$ cat src/rtl/mod9_disp_pkg.sv
// Shared constants for the mod-9 wrap display.
// Covers segment patterns {g,f,e,d,c,b,a}, digit enables and the refresh state type.
package mod9_disp_pkg;

  localparam logic [6:0] SEG_0     = 7'b0111111;
  localparam logic [6:0] SEG_1     = 7'b0000110;
  localparam logic [6:0] SEG_2     = 7'b1011011;
  localparam logic [6:0] SEG_3     = 7'b1001111;
  localparam logic [6:0] SEG_4     = 7'b1100110;
  localparam logic [6:0] SEG_5     = 7'b1101101;
  localparam logic [6:0] SEG_6     = 7'b1111101;
  localparam logic [6:0] SEG_7     = 7'b0000111;
  localparam logic [6:0] SEG_8     = 7'b1111111;
  localparam logic [6:0] SEG_9     = 7'b1101111;
  localparam logic [6:0] SEG_DASH  = 7'b1000000;
  localparam logic [6:0] SEG_BLANK = 7'b0000000;

  localparam logic [1:0] DIG_UNITS = 2'b01;
  localparam logic [1:0] DIG_TENS  = 2'b10;

  typedef enum logic {ST_UNITS, ST_TENS} state_t;

endpackage

$ cat src/rtl/mod9_wrap_display_if.sv
// Count input and display outputs of the mod-9 wrap display.
// The upstream/driver side uses master; the display block uses slave.
interface mod9_wrap_display_if;
  logic [3:0] Dat;
  logic [6:0] seg;
  logic [1:0] digSel;
  logic [3:0] wrapCnt;
  logic       wrapPulse;
  logic       errFlag;

  modport master (output Dat, input seg, digSel, wrapCnt, wrapPulse, errFlag);
  modport slave  (input Dat, output seg, digSel, wrapCnt, wrapPulse, errFlag);
endinterface

$ cat src/rtl/seg7_decode.sv
// Combinational BCD to 7-segment lookup; codes above 9 show a dash.
module seg7_decode
  import mod9_disp_pkg::*;
(
  input  logic [3:0] code,
  output logic [6:0] seg
);

  always_comb begin
    seg = SEG_DASH;
    case (code)
      4'd0: seg = SEG_0;
      4'd1: seg = SEG_1;
      4'd2: seg = SEG_2;
      4'd3: seg = SEG_3;
      4'd4: seg = SEG_4;
      4'd5: seg = SEG_5;
      4'd6: seg = SEG_6;
      4'd7: seg = SEG_7;
      4'd8: seg = SEG_8;
      4'd9: seg = SEG_9;
      default: seg = SEG_DASH;
    endcase
  end

endmodule

$ cat src/rtl/mod9_wrap_display.sv
// Wrap counter and two-digit multiplexed display downstream of a mod-9 counter.
// Define MOD9_DISP_BLANK_EN to blank the tens digit while the wrap count is zero.
module mod9_wrap_display
  import mod9_disp_pkg::*;
#(
  parameter int MOD         = 9,
  parameter int REFRESH_DIV = 4
) (
  input  logic                 clkIn,
  input  logic                 rstIn,
  mod9_wrap_display_if.slave   bus
);

  localparam int              RW       = (REFRESH_DIV > 2) ? $clog2(REFRESH_DIV) : 1;
  localparam logic [RW-1:0]   REF_LAST = RW'(REFRESH_DIV - 1);
  localparam logic [3:0]      DAT_LAST = 4'(MOD - 1);
  localparam logic [4:0]      MOD_W    = 5'(MOD);

  state_t          state, state_nx;
  logic [RW-1:0]   ref_cnt, ref_nx;
  logic [3:0]      dat_q;
  logic [3:0]      wrap_cnt, wrap_nx;
  logic            wrap_pulse;
  logic            err_flag, err_nx;
  logic [6:0]      seg_q, seg_nx;
  logic [6:0]      seg_units, seg_tens;
  logic            wrap, illegal;

  // A wrap is the exact MOD-1 -> 0 step while the input stream is still trusted
  assign wrap    = (dat_q == DAT_LAST) && (bus.Dat == 4'd0) && !err_flag;
  assign illegal = ({1'b0, bus.Dat} >= MOD_W);
  assign err_nx  = err_flag | illegal;
  assign wrap_nx = wrap ? ((wrap_cnt == 4'd9) ? 4'd0 : wrap_cnt + 4'd1) : wrap_cnt;

  always_comb begin
    state_nx = state;
    ref_nx   = ref_cnt + RW'(1);
    if (ref_cnt == REF_LAST) begin
      ref_nx   = '0;
      state_nx = (state == ST_UNITS) ? ST_TENS : ST_UNITS;
    end
  end

  seg7_decode u_units (.code(bus.Dat), .seg(seg_units));
  seg7_decode u_tens  (.code(wrap_nx), .seg(seg_tens));

  // seg is built from next-cycle values so it moves on the same edge as digSel
  always_comb begin
    seg_nx = seg_tens;
    if (err_nx) begin
      seg_nx = SEG_DASH;
    end else if (state_nx == ST_UNITS) begin
      seg_nx = seg_units;
    end else begin
`ifdef MOD9_DISP_BLANK_EN
      if (wrap_nx == 4'd0) seg_nx = SEG_BLANK;
      else                 seg_nx = seg_tens;
`else
      seg_nx = seg_tens;
`endif
    end
  end

  always_ff @(posedge clkIn) begin
    if (rstIn) begin
      state      <= ST_UNITS;
      ref_cnt    <= '0;
      dat_q      <= 4'd0;
      wrap_cnt   <= 4'd0;
      wrap_pulse <= 1'b0;
      err_flag   <= 1'b0;
      seg_q      <= SEG_0;
    end else begin
      state      <= state_nx;
      ref_cnt    <= ref_nx;
      dat_q      <= bus.Dat;
      wrap_cnt   <= wrap_nx;
      wrap_pulse <= wrap;
      err_flag   <= err_nx;
      seg_q      <= seg_nx;
    end
  end

  assign bus.seg       = seg_q;
  assign bus.digSel    = (state == ST_TENS) ? DIG_TENS : DIG_UNITS;
  assign bus.wrapCnt   = wrap_cnt;
  assign bus.wrapPulse = wrap_pulse;
  assign bus.errFlag   = err_flag;

endmodule

$ cat src/flat_wrapper.sv
// flat-port wrapper written by rule: the top's interface ports become plain ports
module mod9_wrap_display_flat import mod9_disp_pkg::*;
#(
  parameter int MOD         = 9,
  parameter int REFRESH_DIV = 4
)
  (clkIn, rstIn, bus_Dat, bus_seg, bus_digSel, bus_wrapCnt, bus_wrapPulse, bus_errFlag);
  mod9_wrap_display_if bus_i ();
  input  logic clkIn;
  input  logic rstIn;
  input wire logic [$bits(bus_i.Dat)-1:0] bus_Dat;
  output wire logic [$bits(bus_i.seg)-1:0] bus_seg;
  output wire logic [$bits(bus_i.digSel)-1:0] bus_digSel;
  output wire logic [$bits(bus_i.wrapCnt)-1:0] bus_wrapCnt;
  output wire logic [$bits(bus_i.wrapPulse)-1:0] bus_wrapPulse;
  output wire logic [$bits(bus_i.errFlag)-1:0] bus_errFlag;
  assign bus_i.Dat = bus_Dat;
  assign bus_seg = bus_i.seg;
  assign bus_digSel = bus_i.digSel;
  assign bus_wrapCnt = bus_i.wrapCnt;
  assign bus_wrapPulse = bus_i.wrapPulse;
  assign bus_errFlag = bus_i.errFlag;
  mod9_wrap_display #(.MOD(MOD), .REFRESH_DIV(REFRESH_DIV)) u_core (.clkIn(clkIn), .rstIn(rstIn), .bus(bus_i));
endmodule
$ cat config.mk
export PLATFORM = ihp-sg13g2
export DESIGN_NAME = mod9_wrap_display_flat
export DESIGN_NICKNAME = d
export VERILOG_FILES = /design/src/rtl/mod9_disp_pkg.sv /design/src/rtl/mod9_wrap_display_if.sv /design/src/rtl/seg7_decode.sv /design/src/rtl/mod9_wrap_display.sv /design/src/flat_wrapper.sv
export SDC_FILE = /design/constraint.sdc
export NUM_CORES = 1
export LEC_CHECK = 0
export BUFFER_PORTS_ARGS = -buffer_cell sg13g2_buf_2
export CAP_MARGIN = 20
export CORE_MARGIN = 20
export CORE_UTILIZATION = 40
export CTS_BUF_LIST = sg13g2_buf_4 sg13g2_buf_8
export DETAILED_ROUTE_END_ITERATION = 8
export PLACE_DENSITY_LB_ADDON = 0.3
export SETUP_SLACK_MARGIN = 0.2
export SLEW_MARGIN = 10
export SYNTH_ARGS = -nofsm -noshare
export SYNTH_HDL_FRONTEND = slang
export SYNTH_HIERARCHICAL = 1
export SYNTH_SLANG_ARGS = --single-unit
$ cat constraint.sdc
create_clock -name clkIn -period 2.8 [get_ports clkIn]
set_input_delay 0.14 -clock clkIn [delete_from_list [all_inputs] [get_ports clkIn]]
set_output_delay 0.14 -clock clkIn [all_outputs]
set_load 0.01 [all_outputs]
# [Word-level counts from Yosys, hierarchy flattened]
# Memory sizes are Yosys's and may differ from the RTL's.
# Index checks and enable logic that the tools add are counted.
[totals] ff_bits=20 latch_bits=0 ramBits=0 romBits=224 inputBits=6 elab_cells=28 memories=2
[memory_table] name="(name not given)" depth=16 width=7 read_ports=1 rd_clocked_by_memory_dff=0 write_ports=0 line="seg7_decode.sv:11" text="case (code)"
[memory_table] name="(name not given)" depth=16 width=7 read_ports=1 rd_clocked_by_memory_dff=0 write_ports=0 line="seg7_decode.sv:11"
[classes] add_sub_neg=2 n_mul=0 div_mod_pow=0 n_lt_le_gt_ge=1 n_eq_ne=3 shifts=0 muxes=7 n_bitwise=1 n_reduce_logical=5
[ops] operator="2-to-1 mux 7 bit" n=2
[ops] operator="== test 4 bit (second input constant)" n=2
[ops] operator="2-to-1 mux 4 bit" n=2
[ops] operator="adder 4 x 1 -> 4 bit (second input constant)" n=1
[ops] operator="greater-or-equal comparator 4 bit (second input constant)" n=1
[ops] operator="logical NOT 4 bit" n=1
[ops] operator="adder 2 x 1 -> 2 bit (second input constant)" n=1
[ops] operator="== test 2 bit (second input constant)" n=1
[ops] operator="logical AND 1 bit" n=2
[ops] operator="2-to-1 mux 1 bit" n=2
[ops] operator="2-to-1 mux 2 bit" n=1
[ops] operator="OR reduction 2 bit" n=1
[ops] operator="logical NOT 1 bit" n=1
[ops] operator="bitwise OR 1 bit" n=1

# [Logic depth before layout (Yosys ltp)]
# Gate-level depths: netlist (run 1).
# An unclocked memory read counts as a cell.
[logic_depth] word_depth=7 mapped_depth=9 ltp_nobuf=9

# [Modules after synthesis]
# Netlist (run 1), hierarchy kept.
[by_module_without_submodules] module="mod9_wrap_display" n_inst=1 cells_each=77 area_per_inst_um2=1609.3
[by_module_without_submodules] module="seg7_decode (u_core.u_units)" n_inst=1 cells_each=22 area_per_inst_um2=201.3
[by_module_without_submodules] module="seg7_decode (u_core.u_tens)" n_inst=1 cells_each=21 area_per_inst_um2=194.1

# [Least setup slack after synthesis (run 1)]
# OpenSTA, ideal clock, no wires.
[synth_timing] kind="register to register" from="reg u_core.dat_q[2]" to="reg u_core.seg_q[3] (netlist: u_core/bus.seg[3])" setup_time_ns=0.119 arrival_time_ns=1.325 required_ns=2.681 slack_ns=1.356 stages_incl_launch_ff=10 path_buffers=0 cell_sequence="dfrbpq_1 > nor4_2 > nand4_1 > mux2_1 > nand2_1 > nand2b_1 > o21ai_1 > nor2_1 > mux2_1 > a21o_1"
[synth_between] elab_chain_len=7
[synth_lines] element="start: declaration" line="mod9_wrap_display.sv:21" text="logic [3:0] dat_q;"
[synth_lines] element="start signal: assignment" line="mod9_wrap_display.sv:76" text="dat_q <= bus.Dat;"
[synth_lines] element="== test 4 bit" line="mod9_wrap_display.sv:30" text="assign wrap = (dat_q == DAT_LAST) && (bus.Dat == 4'd0) && !err_flag;"
[synth_lines] element="logical AND 1 bit (2 in a row)" line="mod9_wrap_display.sv:30"
[synth_lines] element="2-to-1 mux 4 bit" line="mod9_wrap_display.sv:33" text="assign wrap_nx = wrap ? ((wrap_cnt == 4'd9) ? 4'd0 : wrap_cnt + 4'd1) : wrap_cnt;"
[synth_lines] element="via u_core.wrap_nx[3]" line="mod9_wrap_display.sv:22" text="logic [3:0] wrap_cnt, wrap_nx;"
[synth_lines] element="memory (16 x 7 bit)"
[synth_lines] element="via u_core.seg_tens[3]" line="mod9_wrap_display.sv:26" text="logic [6:0] seg_units, seg_tens;"
[synth_lines] element="2-to-1 mux 7 bit" line="mod9_wrap_display.sv:52" text="end else if (state_nx == ST_UNITS) begin"
[synth_lines] element="2-to-1 mux 7 bit" line="mod9_wrap_display.sv:50" text="if (err_nx) begin"
[synth_lines] element="end signal: assignment" line="mod9_wrap_display.sv:80" text="seg_q <= seg_nx;"
[synth_lines] element="end: declaration" line="mod9_wrap_display.sv:25" text="logic [6:0] seg_q, seg_nx;"
# The timed path passes the listed nets, and every way through them passes these cells.
# A chain may end at the register's enable or synchronous reset.

# [Final worst setup path (run 1)]
# Ends and elaborated chain as after synthesis.

==> results of run 1 <==
-- cells by family (layout without fill, tap and decap cells) --
family	Yosys count	after routing	share of synthesized area (%)
AND/OR/NAND/NOR	49	49	22.17
multiplexers	9	9	8.145
buffers and inverters	12	41	3.620
other	1	20	0.3620
AO/OA/AOI/OAI	24	24	13.21
XOR/XNOR	5	5	3.620
flip-flops	20	20	48.87
-- per-layer routing --
layer | track usage, % | up-vias | wire (um)
Metal5 | 0 | - | 0
Metal4 | 0 | 0 | 60
Metal3 | 6.334 | 13 | 1389
Metal2 | 10.20 | 378 | 1828
Metal1 | - | 505 | -
-- critical path: stages, from the launching register on --
cell	delay [ns]
dfrbpq_1	0.18
nor4_2	0.18
nand4_1	0.21
mux2_1	0.19
nand2_1	0.16
nand2b_1	0.15
o21ai_1	0.13
nor2_1	0.06
mux2_1	0.11
a21o_1	0.11
-- through the flow --
stage / util [%] / power [mW] / hold slack [ns] / area, um2 / std cells
6_report: 50.53 / 0.5889 / 0.1012 / 2426 / 168
3_3_place_gp: 49.02 / 0.4663 / 0.2679 / 2353 / 163
4_1_cts: 50.53 / 0.5964 / 0.09272 / 2426 / 168
2_1_floorplan: - / 0.4451 / 0.2301 / 2143 / 139
3_5_place_dp: 49.02 / 0.4677 / 0.2750 / 2353 / 163
5_1_grt: 50.53 / 0.6132 / 0.1016 / 2426 / 168
-- cell usage after synthesis, types with 2 or more instances --
library cell / number
o21ai_1: 5
a21o_1: 8
a221oi_1: 2
mux2_1: 9
a22oi_1: 4
nand4_1: 2
nand2b_1: 3
and2_1: 4
xnor2_1: 4
buf_1: 3
nand3_1: 4
dfrbpq_1: 20
nor2b_1: 12
a21oi_1: 5
nand2_1: 4
inv_1: 8
nor2_1: 13
-- final cells by class --
cell class	count	area, um2	share of cell area, %
Tie cell	20	145.2	5.984
Sequential cell	20	979.8	40.39
Inverter	9	50.80	2.094
Timing Repair Buffer	27	232.2	9.574
Multi-Input combinational cell	87	945.3	38.97
Clock buffer	5	72.58	2.992
-- flip-flops by register name (all words and copies together) (netlist names) --
signal,flops
u_core/bus.seg,7
u_core/bus.wrapCnt,4
u_core/dat_q,4
u_core/ref_cnt,2
u_core/bus.errFlag,1
u_core/bus.wrapPulse,1
u_core/state,1
-- worst max path at each step --
stage	startpoint	endpoint	cells past startpoint
after floorplan	u_core/dat_q[2]	u_core/bus.seg[3]	9
after global placement	bus_Dat[3]	u_core/bus.seg[3]	10
after detailed placement	bus_Dat[3]	u_core/bus.seg[3]	10
after CTS	u_core/dat_q[2]	u_core/bus.seg[3]	9
after global routing	u_core/dat_q[2]	u_core/bus.seg[0]	9
final	u_core/dat_q[2]	u_core/bus.seg[3]	9
-- power by group --
part           internal [mW]  total (mW)  switching (mW)
registers              0.399       0.403         0.00376
logic                 0.0295      0.0598          0.0303
clock network         0.0655       0.126          0.0603
total                  0.494       0.589          0.0944
==> run_results.csv, run 1 <==
group,metric,value,unit
grt,antenna_found_initial,0,
clock_tree,h-tree-depth,2,
route,wl_per_cell,19.51,um
clock_tree,numCtsBuffers,5,
timing,finalSetupViolCount,0,
timing,maxSlewViolCount,0,
floorplanning,start_util,41.76,%
worst_setup_path,r2r_start,"u_core/dat_q[2]",
timing,rsz0062_at_grt,"false",
pwr,powerDensity,242.8,nW/um2
clock_tree,clk_path_buf_depth,2,
run,max-cap-violations,0,
worst_setup_path,required,2.87,ns
yosys,netlist.top_cell.by_area,"dfrbpq_1",
grt,grt_pass1_wl,5328,um
yosys,synth_top_area_share,48.87,%
timing,drv_fanout,0,
worst_setup_path,start_kind,"flip-flop",
timing,period_share,57.43,%
clock_tree,cts_hold_buf,0,
yosys,synth_flop_cell,"dfrbpq_1",
yosys,ys_seq_elements,20,
layout,layout-drive-gt1-share,17.86,%
clock_tree,clock_sinks,20,
route,drc_errors,0,
route,routed_wl,3278,um
worst_setup_path,reg2reg_slack,1.19,ns
layout,synthToLayoutAreaGrowth,21.00,%
yosys,ys_types,27,
timing,fin_ws,1.192,ns
yosys,synthesis.area,2005,um2
hold_path,min_from,"rstIn",
route,antenna_left,0,
timing,max_slew.worst_pin.slew,0.3988,ns
route,viasPerCell,5.333,
worst_setup_path,rr_worst_depth,9,
timing,skew,0.004510,ns
yosys,syn_inst,120,
timing,finalHoldViolations,0,
yosys,synthTopCellsByArea,"dfrbpq_1, mux2_1, nor2b_1",
placement,place_ws,1.163,ns
timing,fmax,621.9,MHz
floorplanning,dieWidth,110.8,um
layout,fill_cells,282,
timing,finalSetupTns,0,ns
clock_tree,postCtsSetupRepairBufs,0,
hold_path,hold_path_end,"u_core/bus.wrapCnt[1]",
timing,maxSlewHeadroom,84.09,%
route,drt_iter0_markers,29,
route,first_pass_iters,4,
layout,final_cell_mix,"buf_2, dfrbpq_1, tiehi",
timing,timing.final.crit_period,1.608,ns
layout,diodes,0,
floorplanning,io_pins,21,
worst_setup_path,reg2reg_to,"u_core/bus.seg[3]",
hold_path,hold_path_class,"in2reg",
clock_tree,path_clk_slew,0.04,ns
floorplanning,fp-row-count,18,
grt,grt_pass1_vias,883,
clock_tree,clk_latency,0.19,ns
route,vias,896,
outcome,status,"finished, final reports clean",
worst_setup_path,cp_data_arrival_time,1.68,ns
clock_tree,cts_resized,0,
clock_tree,cts_tree,"built",
yosys,postSynthAreaPerCell,16.71,um2
floorplanning,die_h,110.8,um
worst_setup_path,cp-end-kind,"flip-flop",
pwr,p_leak,158.3,nW
placement,hpwlAfterDp,2559,um
worst_setup_path,path_class,"reg2reg",
floorplanning,die_area,12280,um2
placement,place_congestion,0.4971,
placement,io_buffers,20,
grt,grt_max_degree,9,
floorplanning,core-area,4801,um2
hold_path,min_path_cells,2,
worst_setup_path,worst-path-max-fanout,7,
pwr,ir_drop,1146,uV
yosys,synth_seq_area_share,48.87,%
yosys,yosysWarningCount,6,
floorplanning,nWellTaps,0,
grt,grt.overflow.total,0,
grt,grt_usage,4.007,%
clock_tree,cts-root-buf,"buf_4",
layout,nets,176,
Note: power is estimated with default switching activity, not from simulation.
==> run 2: changes to the inputs <==
clock period = 1.6 ns   (was 2.8 ns; I/O delays follow)
==> run_results.csv, run 2 (same netlist as run 1, synthesis figures left out) <==
group,metric,value,unit
outcome,status,"finished, final reports clean",
layout,synthToLayoutAreaGrowth,29.23,%
hold_path,hold_path_end,"u_core/dat_q[2]",
grt,grt.overflow.total,0,
clock_tree,path_clk_slew,0.04,ns
layout,final_cell_mix,"buf_2, dfrbpq_1, tiehi",
route,viasPerCell,5.246,
layout,finalCoreUtilization,53.97,%
layout,diodes,0,
layout,nets,191,
hold_path,min_from,"rstIn",
floorplanning,io_pins,21,
clock_tree,cts-root-buf,"buf_4",
layout,final_common_cell,"buf_2",
floorplanning,fp-row-count,18,
worst_setup_path,path_class,"reg2reg",
worst_setup_path,reg2reg_to,"u_core/bus.seg[3]",
grt,metal4_usage,0.5138,%
route,drt_iter0_markers,58,
floorplanning,core-area,4801,um2
timing,finalSetupViolCount,0,
layout,layout-drive-gt1-share,23.50,%
floorplanning,die_area,12280,um2
clock_tree,clk_path_buf_depth,2,
clock_tree,clk_latency,0.19,ns
timing,maxSlewHeadroom,83.55,%
grt,grt_max_degree,9,
timing,maxSlewViolCount,0,
layout,largest_reg_flops,7,
worst_setup_path,crit_family,"simple AND/OR/NAND/NOR gates",
worst_setup_path,r2r_start,"u_core/dat_q[1]",
worst_setup_path,crit_path_max_incr_delay,0.18,ns
pwr,powerDensity,397.7,nW/um2
worst_setup_path,reg2reg_slack,0.11,ns
pwr,p_leak,150.1,nW
worst_setup_path,cp-end-kind,"flip-flop",
worst_setup_path,path_cells,"nor4_2, buf_1, nand4_1, xnor2_1, or2_2, o21ai_1, nor2_1, mux2_1, a21o_1",
timing,max_slew.worst_pin.slew,0.4124,ns
clock_tree,numCtsBuffers,5,
worst_setup_path,slowest_stage,"dfrbpq_1",
timing,period_share,92.95,%
clock_tree,cts_hold_buf,0,
placement,place_congestion,0.4983,
grt,grt_pass1_wl,5616,um
placement,hpwlAfterDp,2670,um
clock_tree,cts_tree,"built",
pwr,ir_drop,2231,uV
run,max-cap-violations,0,
route,drc_errors,0,
route,wl_per_cell,19.49,um
route,first_pass_iters,4,
worst_setup_path,worst-path-max-fanout,4,
timing,timing.final.crit_period,1.487,ns
hold_path,hold_path_class,"in2reg",
timing,finalHoldViolations,0,
route,routed_wl,3567,um
worst_setup_path,cp_data_arrival_time,1.56,ns
floorplanning,die_h,110.8,um
hold_path,min_path_cells,2,
grt,antenna_found_initial,0,
worst_setup_path,start_kind,"flip-flop",
worst_setup_path,rr_worst_depth,9,
timing,drv_fanout,0,
clock_tree,clock_sinks,20,
floorplanning,dieWidth,110.8,um
worst_setup_path,required,1.67,ns
clock_tree,h-tree-depth,2,
route,antenna_left,0,
worst_setup_path,path_buf_inv,1,
floorplanning,start_util,41.76,%
timing,fmax,672.4,MHz
timing,finalSetupTns,0,ns
grt,grt_usage,4.303,%
grt,grtUsagemetal2,11.62,%
route,vias,960,
placement,io_buffers,20,
grt,grt_pass1_vias,937,
floorplanning,nWellTaps,0,
timing,skew,0.005598,ns
grt,metal3_usage,5.924,%
timing,rsz0062_at_grt,"true",
grt,grt.busiest_layer,"Metal2",
[run 2: cell count changes in the layout (fill, tap and decap cells not counted), sizes merged]
cell  previous run  this run
buf             32        47
[run 2: cell type report]
type	instances	area [um2]
fill	279	2210
sequential	20	979.8
multi-input combinational	87	968.9
timing repair buffer	42	373.8
tie	20	145.2
clock buffer	5	72.58
inverter	9	50.80
[run 2: worst max path at each step]
stage / startpoint / slack, ns / endpoint / depth (start not counted)
after global routing: u_core/dat_q[1] / 0.02 / u_core/bus.seg[0] / 10
after CTS: u_core/dat_q[1] / 0.14 / u_core/bus.seg[5] / 10
final: u_core/dat_q[1] / 0.11 / u_core/bus.seg[3] / 9
after global placement: u_core/dat_q[2] / 0.13 / u_core/bus.seg[0] / 9
after detailed placement: bus_Dat[2] / 0.08 / u_core/bus.seg[3] / 10
after floorplan: u_core/dat_q[2] / 0.20 / u_core/bus.seg[3] / 8
[run 2: worst reg2reg max path: cells and delay by family (launching register included)]
family,cells,stage delay (ns)
compound gates,2,0.25
xor+xnor,1,0.17
buf+inv,1,0.11
flops,1,0.18
mux,1,0.12
simple gates,4,0.53
[run 2: timing repair]
item	4_1_cts	5_1_grt
gates resized for setup	4	7
setup buffers	9	4
setup endpoints to repair	7	7
pin swaps	6	6
cloned	0	0
[run 2: power by group]
part           internal [mW]  switching [mW]
logic                 0.0531          0.0533
clock network          0.115           0.103
registers              0.699         0.00687
total                  0.867           0.164
[run 2: routing by layer]
layer	vias up	wire length, um
Metal1	528	-
Metal2	405	1991
Metal3	27	1416
Metal4	0	159
Metal5	-	0
[run 2: stage by stage]
| step | power, mW | instances | hold slack [ns] | setup WS [ns] | cell area (um2) |
|---|---|---|---|---|---|
| after floorplan | 0.7790 | 139 | 0.1701 | 0.2042 | 2146 |
| after global placement | 0.8156 | 165 | 0.2387 | 0.1349 | 2371 |
| after detailed placement | 0.8180 | 165 | 0.2413 | 0.07552 | 2371 |
| after CTS | 1.040 | 179 | 0.03905 | 0.1388 | 2533 |
| after global routing | 1.074 | 183 | 0.03977 | 0.02163 | 2591 |
| final | 1.030 | 183 | 0.04285 | 0.1129 | 2591 |
==> run 3: changes to the inputs <==
CORE_MARGIN = 22   (was 20)
SETUP_SLACK_MARGIN = unset   (was 0.2)
==> run_results.csv, run 3 (same netlist as run 1, synthesis figures left out) <==
group,metric,value,unit
outcome,status,"finished, final reports clean",
floorplanning,fp-row-count,18,
pwr,ir_drop,1722,uV
route,first_pass_iters,4,
worst_setup_path,rr_worst_depth,8,
layout,layout-drive-gt1-share,18.13,%
floorplanning,io_pins,21,
route,drt_iter0_markers,104,
floorplanning,die_area,13180,um2
timing,finalHoldViolations,0,
layout,final_area,2449,um2
timing,finalSetupViolCount,0,
placement,place_congestion,0.4955,
placement,place_ws,0.09279,ns
hold_path,min_path_cells,2,
hold_path,hold_path_class,"in2reg",
pwr,p_leak,158.3,nW
route,wl_metal3,1449,um
pwr,finalPower,1.033,mW
timing,drv_fanout,0,
layout,final_common_cell,"buf_2",
timing,skew,0.002386,ns
layout,fill_cells,284,
timing,fin_ws,0.1024,ns
worst_setup_path,reg2reg_to,"u_core/bus.seg[5]",
grt,grt_pass1_vias,973,
floorplanning,start_util,41.76,%
timing,maxSlewHeadroom,83.78,%
worst_setup_path,worst-path-max-fanout,5,
grt,grt_max_degree,9,
clock_tree,clock_sinks,20,
worst_setup_path,start_kind,"flip-flop",
timing,fmax,667.7,MHz
clock_tree,path_clk_slew,0.04,ns
placement,place_inst,166,
worst_setup_path,path_class,"reg2reg",
route,drc_errors,0,
hold_path,min_from,"rstIn",
layout,finalCoreUtilization,51.02,%
placement,place_area,2375,um2
clock_tree,h-tree-depth,2,
worst_setup_path,required,1.67,ns
clock_tree,cts-root-buf,"buf_4",
route,wl_per_cell,20.22,um
floorplanning,dieWidth,114.8,um
clock_tree,numCtsBuffers,5,
layout,diodes,0,
timing,max_slew.worst_pin.slew,0.4068,ns
clock_tree,cts_hold_buf,0,
layout,seq_area,979.8,um2
route,vias,933,
route,routed-wl-metal4,76,um
floorplanning,nWellTaps,0,
run,max-cap-violations,0,
clock_tree,cts_tree,"built",
placement,io_buffers,20,
layout,multi_input_area,945.3,um2
grt,antenna_found_initial,0,
worst_setup_path,cp_data_arrival_time,1.57,ns
floorplanning,die_h,114.8,um
floorplanning,core-area,4801,um2
route,metal2Wirelength,1932,um
timing,period_share,93.60,%
worst_setup_path,r2r_start,"u_core/dat_q[2]",
pwr,powerDensity,421.6,nW/um2
layout,instances_no_fill,171,
worst_setup_path,cp-end-kind,"flip-flop",
timing,timing.final.crit_period,1.498,ns
route,viasPerCell,5.456,
route,routed_wl,3457,um
worst_setup_path,reg2reg_slack,0.10,ns
placement,hpwlAfterDp,2710,um
layout,largest_reg_flops,7,
layout,nets,179,
grt,grt.overflow.total,0,
timing,maxSlewViolCount,0,
route,antenna_left,0,
timing,whs,0.05409,ns
layout,synthToLayoutAreaGrowth,22.17,%
hold_path,hold_path_end,"u_core/bus.wrapCnt[1]",
clock_tree,clk_path_buf_depth,2,
clock_tree,clk_latency,0.19,ns
timing,finalSetupTns,0,ns
layout,final_cell_mix,"buf_2, dfrbpq_1, tiehi",
grt,grt_pass1_wl,5544,um
grt,grt_usage,4.055,%
-- run 3: area by class of cell --
cell class,instances,area share [%]
Sequential cell,20,40.00
Multi-Input combinational cell,87,38.59
Timing Repair Buffer,30,10.44
Tie cell,20,5.926
Clock buffer,5,2.963
Inverter,9,2.074
-- run 3: how the worst max path moves through the flow --
| stage | cells past startpoint | startpoint | slack (ns) | endpoint |
|---|---|---|---|---|
| after floorplan | 9 | u_core/dat_q[2] | 0.16 | u_core/bus.seg[3] |
| after global placement | 8 | u_core/dat_q[2] | 0.14 | u_core/bus.seg[3] |
| after detailed placement | 9 | u_core/dat_q[2] | 0.09 | u_core/bus.seg[4] |
| after CTS | 9 | u_core/dat_q[2] | 0.07 | u_core/bus.seg[4] |
| after global routing | 8 | u_core/dat_q[2] | -0.003 | u_core/bus.seg[5] |
| final | 8 | u_core/dat_q[2] | 0.10 | u_core/bus.seg[5] |
-- run 3: layer usage --
layer | GRT usage (%) | share of wire (%)
Metal5 | 0 | 0
Metal4 | 0.1136 | 2.2
Metal3 | 5.915 | 42
Metal2 | 10.87 | 56
-- run 3: critical path: stages (launching register included) --
cell	delay, ns
dfrbpq_1	0.18
nor4_2	0.17
nand4_1	0.19
mux2_1	0.22
buf_1	0.13
nand2b_1	0.10
a221oi_1	0.15
mux2_1	0.14
a21o_1	0.10
-- run 3: power breakdown --
| part | switching, mW | total [mW] | internal, mW |
|---|---|---|---|
| logic | 0.0535 | 0.105 | 0.0518 |
| registers | 0.00649 | 0.705 | 0.699 |
| clock network | 0.107 | 0.222 | 0.115 |
-- run 3: repair_timing --
action                                 in CTS  in global routing
setup endpoints to repair                   0                  1
setup buffers                               0                  0
resized for setup                           0                  1
endpoints found under the hold margin       0                  0
